--- config.mk ---
export PLATFORM = asap7
export DESIGN_NAME = board_safety_ctrl
export DESIGN_NICKNAME = d
export VERILOG_FILES = /design/src/rtl/board_safety_ctrl.sv
export SDC_FILE = /design/constraint.sdc
export NUM_CORES = 1
export LEC_CHECK = 0
export BUFFER_PORTS_ARGS = -buffer_cell BUFx2_ASAP7_75t_R
export CAP_MARGIN = 25
export CORE_ASPECT_RATIO = 1.4
export CORE_MARGIN = 1.2
export CORE_UTILIZATION = 59
export CORNER = TC
export CTS_BUF_LIST = BUFx4_ASAP7_75t_R BUFx8_ASAP7_75t_R BUFx16f_ASAP7_75t_R
export DETAILED_ROUTE_END_ITERATION = 8
export GPL_ROUTABILITY_DRIVEN = 0
export PLACE_DENSITY = 0.91
export SYNTH_ARGS = -nofsm -noshare
export SYNTH_HDL_FRONTEND = slang
export SYNTH_SLANG_ARGS = --single-unit
--- constraint.sdc ---
# times in ps, capacitances in fF
create_clock -name sysclk -period 710 [get_ports sysclk]
set_input_delay 71 -clock sysclk [delete_from_list [all_inputs] [get_ports sysclk]]
set_output_delay 71 -clock sysclk [all_outputs]
set_load 5 [all_outputs]
--- src/rtl/board_safety_ctrl.sv ---
// rtl/board_safety_ctrl.sv - N-axis power/amplifier safety controller
// Owns power enable, relay, per-axis amp disable, host watchdog and motor-voltage settle timer.
module board_safety_ctrl #(
  parameter int NUM_AXES     = 4,
  parameter int TICK_DIV_W   = 8,
  parameter int MV_SETTLE    = 7680,
  parameter int WDOG_PWR_OFF = 0
) (
  input  logic                sysclk,
  input  logic                reset,
  input  logic                any_wen,
  input  logic                status_wen,
  input  logic [31:0]         status_wdata,
  input  logic                timeout_wen,
  input  logic [15:0]         timeout_wdata,
  input  logic                mv_good,
  input  logic [NUM_AXES-1:0] safety_amp_disable,
  output logic [NUM_AXES-1:0] amp_disable,
  output logic                pwr_enable,
  output logic                relay_on,
  output logic                wdog_timeout,
  output logic [15:0]         wdog_period,
  output logic [NUM_AXES-1:0] axis_fault,
  output logic [31:0]         status_rdata
);

  localparam int MVW = (MV_SETTLE > 1) ? $clog2(MV_SETTLE + 1) : 1;

  typedef enum logic [1:0] {S_OFF, S_SETTLE, S_READY} mv_state_t;

  mv_state_t             mv_state, mv_state_next;
  logic [MVW-1:0]        settle_cnt, settle_cnt_next;
  logic [TICK_DIV_W-1:0] presc;
  logic [15:0]           wdog_count;
  logic [NUM_AXES-1:0]   dis_q, dis_next;
  logic [NUM_AXES-1:0]   wr_mask, amp_cmd, fault_next, amp_en;
  logic                  tick, mv_ready, pwr_cmd, powerup_cmd;
  logic                  wdog_set, wdog_rise;
  logic                  unused_ok;

  assign unused_ok = ^status_wdata;

  assign tick        = &presc;
  assign mv_ready    = (mv_state == S_READY);
  assign wr_mask     = {NUM_AXES{status_wen}} & status_wdata[8 +: NUM_AXES];
  assign amp_cmd     = wr_mask & status_wdata[0 +: NUM_AXES];
  assign pwr_cmd     = status_wen & status_wdata[19] & status_wdata[18];
  assign powerup_cmd = pwr_cmd | (|amp_cmd);

  // A host write always restarts the watchdog, so it can never expire on that cycle.
  assign wdog_set  = ~any_wen & tick & (wdog_period != 16'd0) & (wdog_count == wdog_period);
  assign wdog_rise = wdog_set & ~wdog_timeout & ~powerup_cmd;

  // Enable decisions use the pre-write power state, so power must already be on.
  assign dis_next = (wr_mask & (~{NUM_AXES{pwr_enable}} | ~status_wdata[0 +: NUM_AXES]))
                  | (~wr_mask & dis_q)
                  | safety_amp_disable
                  | {NUM_AXES{~pwr_enable}}
                  | {NUM_AXES{wdog_timeout & ~powerup_cmd}};

  assign fault_next = safety_amp_disable | (axis_fault & ~amp_cmd);

  always_comb begin
    mv_state_next   = mv_state;
    settle_cnt_next = settle_cnt;
    if (!mv_good) begin
      mv_state_next   = S_OFF;
      settle_cnt_next = '0;
    end else begin
      case (mv_state)
        S_OFF: begin
          mv_state_next   = S_SETTLE;
          settle_cnt_next = '0;
        end
        S_SETTLE: begin
          if (tick) begin
            if (settle_cnt == MVW'(MV_SETTLE - 1)) mv_state_next = S_READY;
            else settle_cnt_next = settle_cnt + MVW'(1);
          end
        end
        S_READY: ;
        default: begin
          mv_state_next   = S_OFF;
          settle_cnt_next = '0;
        end
      endcase
    end
  end

  always_ff @(posedge sysclk or posedge reset) begin
    if (reset) begin
      presc        <= '0;
      wdog_count   <= '0;
      wdog_timeout <= 1'b0;
      wdog_period  <= '0;
      pwr_enable   <= 1'b0;
      relay_on     <= 1'b0;
      dis_q        <= '1;
      amp_disable  <= '1;
      axis_fault   <= '0;
      mv_state     <= S_OFF;
      settle_cnt   <= '0;
    end else begin
      presc      <= presc + TICK_DIV_W'(1);
      mv_state   <= mv_state_next;
      settle_cnt <= settle_cnt_next;

      if (any_wen) wdog_count <= '0;
      else if (tick && wdog_period != 16'd0 && wdog_count < wdog_period)
        wdog_count <= wdog_count + 16'd1;

      if (powerup_cmd) wdog_timeout <= 1'b0;
      else if (wdog_set) wdog_timeout <= 1'b1;

      if (timeout_wen) wdog_period <= timeout_wdata;

      if ((WDOG_PWR_OFF != 0) && wdog_rise) pwr_enable <= 1'b0;
      else if (status_wen && status_wdata[19]) pwr_enable <= status_wdata[18];

      if (status_wen && status_wdata[17]) relay_on <= status_wdata[16];

      dis_q       <= dis_next;
      amp_disable <= dis_q | {NUM_AXES{~mv_ready}};
      axis_fault  <= fault_next;
    end
  end

  assign amp_en       = ~amp_disable;
  assign status_rdata = {8'(NUM_AXES), wdog_timeout, mv_ready, pwr_enable, relay_on, 4'd0,
                         8'(axis_fault), 8'(amp_en)};

endmodule

==> flow_summary.yaml, run 1 <==
worst_setup_path:
  cp_cell_sequence: "OR5x1, OR5x1, OR5x1, OAI21x1, OR3x1, OAI21x1, AO22x1"
  startpoint_type: "register"
  cp.depth: 7
  end_kind: "register"
  slowest_delay_ps: 79
  rr_endpoint: "settle_cnt[3]"
  crit_top_cell: "OR5x1"
  crit_path_top_delay_cell: "DFFASRHQNx1"
  crit_type: "reg -> reg"
  path_delay_family: "simple AND/OR/NAND/NOR gates"
  worst-r2r-cell-count: 7
  reg2reg_slack_ps: 299
  crit_fanout: 13
  path_buf_inv: 0
  cp_data_arrival_time_ps: 467
  r2r-start: "settle_cnt[0]"
  required_ps: 766
hold_path:
  hp-start: "safety_amp_disable[2]"
  min_to: "axis_fault[2]"
  hold_class: "in -> reg"
  hold_depth: 3
floorplan:
  rows: 43
  io_pins: 117
  die_h_um: 14.3
  initial_core_util_pct: 61.2
  coreArea_sq_um: 97.8
  dieArea_sq_um: 156
  die_x_um: 10.9
power_and_ir_drop:
  p_per_area_nw_per_um2: 2940
  ir_worst_vdd_mv: 1.26
  p_leak_nw: 49.2
  p_total_uw: 208
yosys:
  seq_area_frac_synth_pct: 44.3
  synthesis.area_sq_um: 59.9
  avgSynthCellArea_sq_um: 0.131
  ys_types: 33
  yosys_warnings: 1
  ys_async_sr_fraction_pct: 100
  synth_seq_cells: 70
  postSynthCellCount: 458
  synth_flop_cell: "DFFASRHQNx1"
timing:
  fin_ws_ps: 299
  timing.final.crit_share_pct: 57.9
  slew_headroom_pct: 40.2
  fin_crit_ps: 411
  whs_ps: 22.1
  hold_viol: 0
  setup_violations: 0
  rsz0062_at_grt: "no"
  setup_tns_ps: 0
  worst_slew_pin_slew_ps: 191
  skew_ps: 4.24
  drv_slew: 0
  fmax_ghz: 2.43
layout:
  drive_above_1_share_pct: 26.4
  n_antenna_cell: 0
  fin_nets: 651
  syn_to_final_growth_pct: 18.0
detailed_routing:
  drc: 0
  vias_per_cell: 6.52
  routed_wl_um: 1180
  ant_nets: 0
  drt-wirelength-per-cell_um: 1.72
  drtIter0Drc: 143
  routed-via-count: 4458
  drt_pass1_iterations: 4
clocking:
  cts_buffers: 9
  clk_pin_slew_ps: 26
  post_cts_resized: 0
  cts_buffer_depth: 2
  cts_sinks: 70
  cts_root_buffer: "BUFx4"
  clk_latency_ps: 63
  tritoncts: "done"
  cts_htree_levels: 3
  ctsHoldBuffers: 0
  cts_setup_buffers: 0
placed_design:
  io_buffer_count: 76
  dp_hpwl_um: 911
  dp_worst_setup_slack_ps: 307
grt:
  grt_pass1_wl_um: 1920
  grtUsageTotal_pct: 9.13
  grt_max_degree: 71
  grt_pass1_vias: 4265
  grt-ovfl-total: 0
flow_run:
  max_cap_violations: 0
run_status:
  status: "complete, no violations"
-- layer usage --
metal  global-route usage [%]  vias up  share of wire, %  routed length (um)
M7                          0        -                 0                   0
M6                          0        0                 0                   0
M5                       4.03        0               5.2                  61
M4                       2.91       68               9.5                 112
M3                       20.5      294                55                 645
M2                       16.8     2418                30                 355
M1                          -     1678                 -                   -
-- power breakdown --
part           internal, mW  switching [mW]
Sequential           0.0849         0.00381
Combinational        0.0163          0.0295
Clock                0.0276          0.0456
Total                 0.129          0.0789
-- cells by family (layout without fill, tap and decap cells) --
| kind of cell | after synthesis | count (layout) | share of synthesized area (%) |
|---|---|---|---|
| adders and majority gates | 2 | 2 | 0.438 |
| and+or+nand+nor | 141 | 141 | 21.8 |
| AOI/OAI and AO/OA | 101 | 101 | 18.4 |
| other | 2 | 90 | 0.146 |
| xor gates and xnor gates | 12 | 12 | 3.21 |
| buffers and inverters | 130 | 182 | 11.7 |
| DFF | 70 | 70 | 44.3 |
-- tightest hold or removal path: cells and delay by family --
family / cells / cell delay, ps
AOI/OAI and AO/OA: 1 / 7
buffers and inverters: 2 / 25
-- Yosys cell counts (all sizes together), types with 8 or more instances --
cell	count	area share, %
INV	88	6.4
DFFASRHQN	70	44
AND2	12	1.8
OAI21	10	1.9
BUF	42	5.3
AND3	26	3.8
AOI21	11	2.1
OA21	22	3.7
OR5	8	1.6
OR3	19	2.8
AND4	13	2.2
AO21	37	5.4
NAND2	39	5.7
-- final cells by class --
class	instances	area [sq um]
multi-input combinational	256	26.3
inverter	88	3.86
tie	90	3.94
fill	508	27.1
timing repair buffer	78	6.07
clock inverter	7	0.598
sequential	70	26.5
clock buffer	9	0.919
tap	86	2.51
-- worst max path at each step --
stage / slack, ps / from / end
CTS: 302 / settle_cnt[0] / settle_cnt[3]
global placement: 314 / settle_cnt[3] / settle_cnt[3]
finish: 299 / settle_cnt[0] / settle_cnt[3]
global route: 289 / settle_cnt[0] / settle_cnt[3]
detailed placement: 307 / settle_cnt[3] / settle_cnt[3]
floorplan: 339 / presc[0] / wdog_count[12]
-- state kept, by name, indices dropped and copies added, names as in the netlist, 2 cells and up --
register	count
dis_q	4
wdog_period	16
amp_disable	4
presc	8
axis_fault	4
settle_cnt	13
mv_state	2
wdog_count	16
-- cell usage in the layout (no fill, tap or decap), drive strengths merged --
master / count
AND2: 12
AND3: 26
AND4: 13
AND5: 5
AO21: 37
AO22: 7
AO221: 3
AO31: 2
AO32: 1
AOI21: 11
AOI22: 3
BUF: 87
DFFASRHQN: 70
INV: 95
MAJ: 2
NAND2: 39
NAND3: 1
NOR2: 6
OA21: 22
OA211: 3
OA222: 2
OAI21: 10
OR2: 7
OR3: 19
OR4: 5
OR5: 8
TIEHI: 71
TIELO: 19
XNOR2: 5
XOR2: 7
-- metrics by stage --
step                      instances  area (sq um)  utilization [%]
after detailed placement        667          68.7             70.3
after floorplan                 546          63.7                -
after global routing            684          70.7             72.3
final                           684          70.7             72.3
after global placement          667          68.7             70.3
after CTS                       683          70.2             71.8
(Power assumes the default switching activity.)
==> inputs of run 2 (changes only) <==
--- a/config.mk
+++ b/config.mk
@@ -9,12 +9,12 @@
 export CAP_MARGIN = 25
 export CORE_ASPECT_RATIO = 1.4
 export CORE_MARGIN = 1.2
-export CORE_UTILIZATION = 59
+export CORE_UTILIZATION = 49
 export CORNER = TC
 export CTS_BUF_LIST = BUFx4_ASAP7_75t_R BUFx8_ASAP7_75t_R BUFx16f_ASAP7_75t_R
 export DETAILED_ROUTE_END_ITERATION = 8
 export GPL_ROUTABILITY_DRIVEN = 0
-export PLACE_DENSITY = 0.91
+export PLACE_DENSITY = 0.81
 export SYNTH_ARGS = -nofsm -noshare
 export SYNTH_HDL_FRONTEND = slang
 export SYNTH_SLANG_ARGS = --single-unit
==> constraint.sdc (replaced) <==
# times in ps, capacitances in fF
create_clock -name sysclk -period 350 [get_ports sysclk]
set_input_delay 35 -clock sysclk [delete_from_list [all_inputs] [get_ports sysclk]]
set_output_delay 35 -clock sysclk [all_outputs]
set_load 5 [all_outputs]
==> flow_summary.yaml, run 2 (synthesis results as in run 1) <==
clocking:
  cts_htree_levels: 3
  cts_buffer_depth: 2
  clk_pin_slew_ps: 24
  clk_latency_ps: 64
  cts_sinks: 70
  cts_buffers: 9
  cts_root_buffer: "BUFx4"
  tritoncts: "done"
detailed_routing:
  drt-wirelength-per-cell_um: 1.64
  routed-via-count: 4642
  drtIter0Drc: 153
  routed_wl_um: 1230
  drc: 0
  ant_nets: 0
  drt_pass1_iterations: 4
  vias_per_cell: 6.21
timing:
  fmax_ghz: 2.83
  rsz0062_at_grt: "yes"
  drv_slew: 0
  skew_ps: 3.89
  timing.final.crit_share_pct: 101
  setup_tns_ps: -4.47
  fin_ws_ps: -3.03
  fin_crit_ps: 353
  hold_viol: 0
  worst_slew_pin_slew_ps: 147
  slew_headroom_pct: 54.1
  setup_violations: 3
placed_design:
  dp_worst_setup_slack_ps: -1.18
  dpl_cell_area_sq_um: 71.1
  io_buffer_count: 76
  dp_hpwl_um: 951
run_status:
  status: "finished, violations left"
  violations: "setup timing"
layout:
  most-common-layout-cells: "BUFx2 (103), INVx1 (87), TIEHIx1 (71), DFFASRHQNx1 (70), NAND2x1 (39)"
  final_area_sq_um: 75.6
  drive_above_1_share_pct: 33.3
  fin_nets: 707
  n_fill_cell: 609
  layout.cells.most_common: "BUFx2"
  syn_to_final_growth_pct: 26.3
  top_regs: "wdog_count (16), wdog_period (16), settle_cnt (13)"
  n_antenna_cell: 0
power_and_ir_drop:
  p_per_area_nw_per_um2: 5800
  ir_worst_vdd_mv: 1.87
  p_leak_nw: 56.8
worst_setup_path:
  end_kind: "register"
  startpoint_type: "register"
  cp_data_arrival_time_ps: 399
  crit_fanout: 6
  crit_type: "reg -> reg"
  reg2reg_slack_ps: -3
  required_ps: 396
floorplan:
  dieArea_sq_um: 182
  initial_core_util_pct: 50.8
  die_x_um: 11.7
  coreArea_sq_um: 118
  rows: 47
  die_h_um: 15.5
  io_pins: 117
grt:
  grt-ovfl-total: 0
  grt_pass1_wl_um: 2000
  grtUsageTotal_pct: 8.34
  grt_pass1_vias: 4568
  grt_max_degree: 33
flow_run:
  max_cap_violations: 0
hold_path:
  hold_class: "in -> reg"
==> run 2: power breakdown <==
part	switching (mW)	total (mW)	leakage [nW]	internal [mW]
Clock	0.0888	0.160	1.99	0.0710
Combinational	0.0616	0.0995	43.1	0.0379
Sequential	0.00735	0.180	11.7	0.172
Total	0.158	0.439	56.8	0.281
==> run 2: critical path, stage by stage, from the launching register on <==
cell         delay, ps
DFFASRHQNx1         66
OR4x1               45
OR5x1               63
AOI21x1             28
OA21x2              38
AND4x2              45
AND4x1              32
AO21x1              17
==> run 2: worst paths after layout <==
check / cells past startpoint / from / endpoint
worst max-delay path: 7 / presc[2] / wdog_count[8]
worst min-delay path: 4 / safety_amp_disable[3] / axis_fault[3]
worst max register to register: 7 / presc[2] / wdog_count[8]
worst min register to register: 1 / axis_fault[2] / axis_fault[2]
max in group asynchronous: 4 / reset / mv_state[0]
min in group asynchronous: 3 / reset / axis_fault[0]
==> run 2: cell type report <==
class,count,area (sq um),area share [%]
Tap cell,94,2.74,3.62
Clock buffer,11,1.27,1.68
Tie cell,90,3.94,5.21
Multi-Input combinational cell,257,26.6,35.1
Clock inverter,5,0.394,0.521
Timing Repair Buffer,133,10.3,13.6
Inverter,88,3.86,5.11
Sequential cell,70,26.5,35.1
==> run 2: per-stage QoR <==
| step | instances | utilization, % | hold WS [ps] | total power [mW] |
|---|---|---|---|---|
| after global routing | 748 | 64.2 | 1.37 | 0.453 |
| after floorplan | 546 | - | 37.3 | 0.259 |
| after CTS | 742 | 63.7 | 2.51 | 0.440 |
| after global placement | 696 | 60.3 | 56.5 | 0.276 |
| final | 748 | 64.2 | 3.25 | 0.439 |
| after detailed placement | 696 | 60.3 | 57.3 | 0.278 |
==> run 2: per-layer routing <==
metal,GRT usage [%],wire (um)
M5,4.28,73
M7,0,0
M6,0,0
M4,2.36,119
M2,15.4,370
M3,18.4,662
==> run 2: timing repair <==
action | in CTS | in global routing
setup endpoints to repair | 5 | 6
gates resized for setup | 1 | 2
pin swaps | 1 | 2
setup buffers | 2 | 6
gates cloned | 1 | 0
hold buffers | 27 | 0
hold endpoints to repair | 32 | 0
==> inputs of run 3 (changes only) <==
--- a/config.mk
+++ b/config.mk
@@ -18,3 +18,4 @@
 export SYNTH_ARGS = -nofsm -noshare
 export SYNTH_HDL_FRONTEND = slang
 export SYNTH_SLANG_ARGS = --single-unit
+export TNS_END_PERCENT = 30
==> flow_summary.yaml, run 3 (synthesis results as in run 1) <==
worst_setup_path:
  startpoint_type: "register"
  cp_cell_sequence: "OR4x1, OR5x1, AOI21x1, OA21x2, AND4x2, AND4x1, AO21x1"
  r2r-start: "presc[2]"
  crit_path_top_delay_cell: "DFFASRHQNx1"
  path_buf_inv: 0
  crit_type: "reg -> reg"
  path_delay_family: "simple AND/OR/NAND/NOR gates"
  rr_endpoint: "wdog_count[8]"
  slowest_delay_ps: 66
  cp_data_arrival_time_ps: 399
  end_kind: "register"
  required_ps: 396
  reg2reg_slack_ps: -3
  cp-startpoint: "presc[2]"
  worst-r2r-cell-count: 7
  crit_fanout: 6
detailed_routing:
  wl_m4_um: 117
  drc: 0
  routed_wl_um: 1230
  drtIter0Drc: 143
  wl_m2_um: 373
  vias_per_cell: 6.20
  ant_nets: 0
  routed-via-count: 4635
  drt-wirelength-per-cell_um: 1.64
  drt_pass1_iterations: 4
  m3_length_um: 662
placed_design:
  io_buffer_count: 76
  placedCellCount: 696
  dp_hpwl_um: 951
clocking:
  cts_root_buffer: "BUFx4"
  cts_sinks: 70
  cts_htree_levels: 3
  clk_pin_slew_ps: 24
  tritoncts: "done"
  clk_latency_ps: 64
  cts_buffers: 9
  cts_buffer_depth: 2
floorplan:
  initial_core_util_pct: 50.8
  io_pins: 117
  rows: 47
  die_x_um: 11.7
  die_h_um: 15.5
  coreArea_sq_um: 118
  dieArea_sq_um: 182
power_and_ir_drop:
  ir_worst_vdd_mv: 1.86
  p_leak_nw: 56.5
  p_per_area_nw_per_um2: 5810
timing:
  rsz0062_at_grt: "yes"
  fin_crit_ps: 353
  drv_slew: 0
  setup_tns_ps: -5.61
  hold_viol: 0
  setup_violations: 3
  timing.final.crit_share_pct: 101
  skew_ps: 3.86
  fmax_ghz: 2.83
  worst_slew_pin_slew_ps: 148
  slew_headroom_pct: 53.9
  fin_ws_ps: -2.95
hold_path:
  hp-start: "safety_amp_disable[3]"
  min_to: "axis_fault[3]"
  hold_class: "in -> reg"
  hold_depth: 4
layout:
  syn_to_final_growth_pct: 26.1
  layout.cells.most_common: "BUFx2"
  drive_above_1_share_pct: 33.2
  final_cells: 747
  top_regs: "wdog_count (16), wdog_period (16), settle_cnt (13)"
  most-common-layout-cells: "BUFx2 (103), INVx1 (87), TIEHIx1 (71), DFFASRHQNx1 (70), NAND2x1 (39)"
  fin_nets: 706
  fin_util_pct: 64.1
  n_antenna_cell: 0
grt:
  grtUsageTotal_pct: 8.34
  grt-ovfl-total: 0
  grt_pass1_wl_um: 2000
  grt_max_degree: 33
  grt_pass1_vias: 4557
flow_run:
  max_cap_violations: 0
run_status:
  violations: "setup timing"
  status: "finished, violations left"
[run 3: worst reg2reg max path: stages (launching register included)]
cell and delay [ps]:
DFFASRHQNx1 66, OR4x1 45, OR5x1 63, AOI21x1 28, OA21x2 38, AND4x2 46
AND4x1 32, AO21x1 17
[run 3: power by group]
group,switching (mW),leakage [nW],internal (mW)
Sequential,0.00729,11.7,0.172
Combinational,0.0617,42.8,0.0381
Clock,0.0888,1.99,0.0710
[run 3: final cells by class]
type	instances	area, sq um
tie cells	90	3.94
flip-flops and latches	70	26.5
clock inverters	5	0.394
well taps	94	2.74
repair buffers	132	10.2
multi-input cells	257	26.6
inverters	88	3.86
clock buffers	11	1.27
fillers	612	42.3
[run 3: what timing repair did]
action                                  CTS  global route
hold buffers                             27             0
pin swaps                                 0             4
gates cloned                              1             0
endpoints found under the setup margin    5             9
resized for setup                         1             2
setup buffers                             0             7
hold endpoints to repair                 32             0
[run 3: how the worst max path moves through the flow]
stage               cells after the start  slack, ps       endpoint
finish                                  7         -3  wdog_count[8]
CTS                                     7       -0.3  settle_cnt[3]
floorplan                               8         -7  wdog_count[6]
detailed placement                      7         -1  wdog_count[6]
global placement                        7          7  wdog_count[6]
global route                            7         -9  wdog_count[8]
[run 3: stage by stage]
stage | setup slack (ps) | hold WS (ps) | power (mW) | instance area [sq um]
floorplan | -7.31 | 37.3 | 0.259 | 64.0
global placement | 6.54 | 56.5 | 0.276 | 71.1
detailed placement | -1.18 | 57.3 | 0.278 | 71.1
CTS | -0.345 | 2.51 | 0.439 | 74.8
global route | -8.95 | 1.37 | 0.454 | 75.5
finish | -2.95 | 3.57 | 0.439 | 75.5
[run 3: routing by layer]
| metal | part of all wire (%) | GRT usage, % | up-vias |
|---|---|---|---|
| M1 | - | - | 1790 |
| M2 | 30 | 15.4 | 2499 |
| M3 | 54 | 18.4 | 282 |
| M4 | 9.5 | 2.36 | 64 |
| M5 | 6.0 | 4.28 | 0 |
| M6 | 0 | 0 | 0 |
| M7 | 0 | 0 | - |
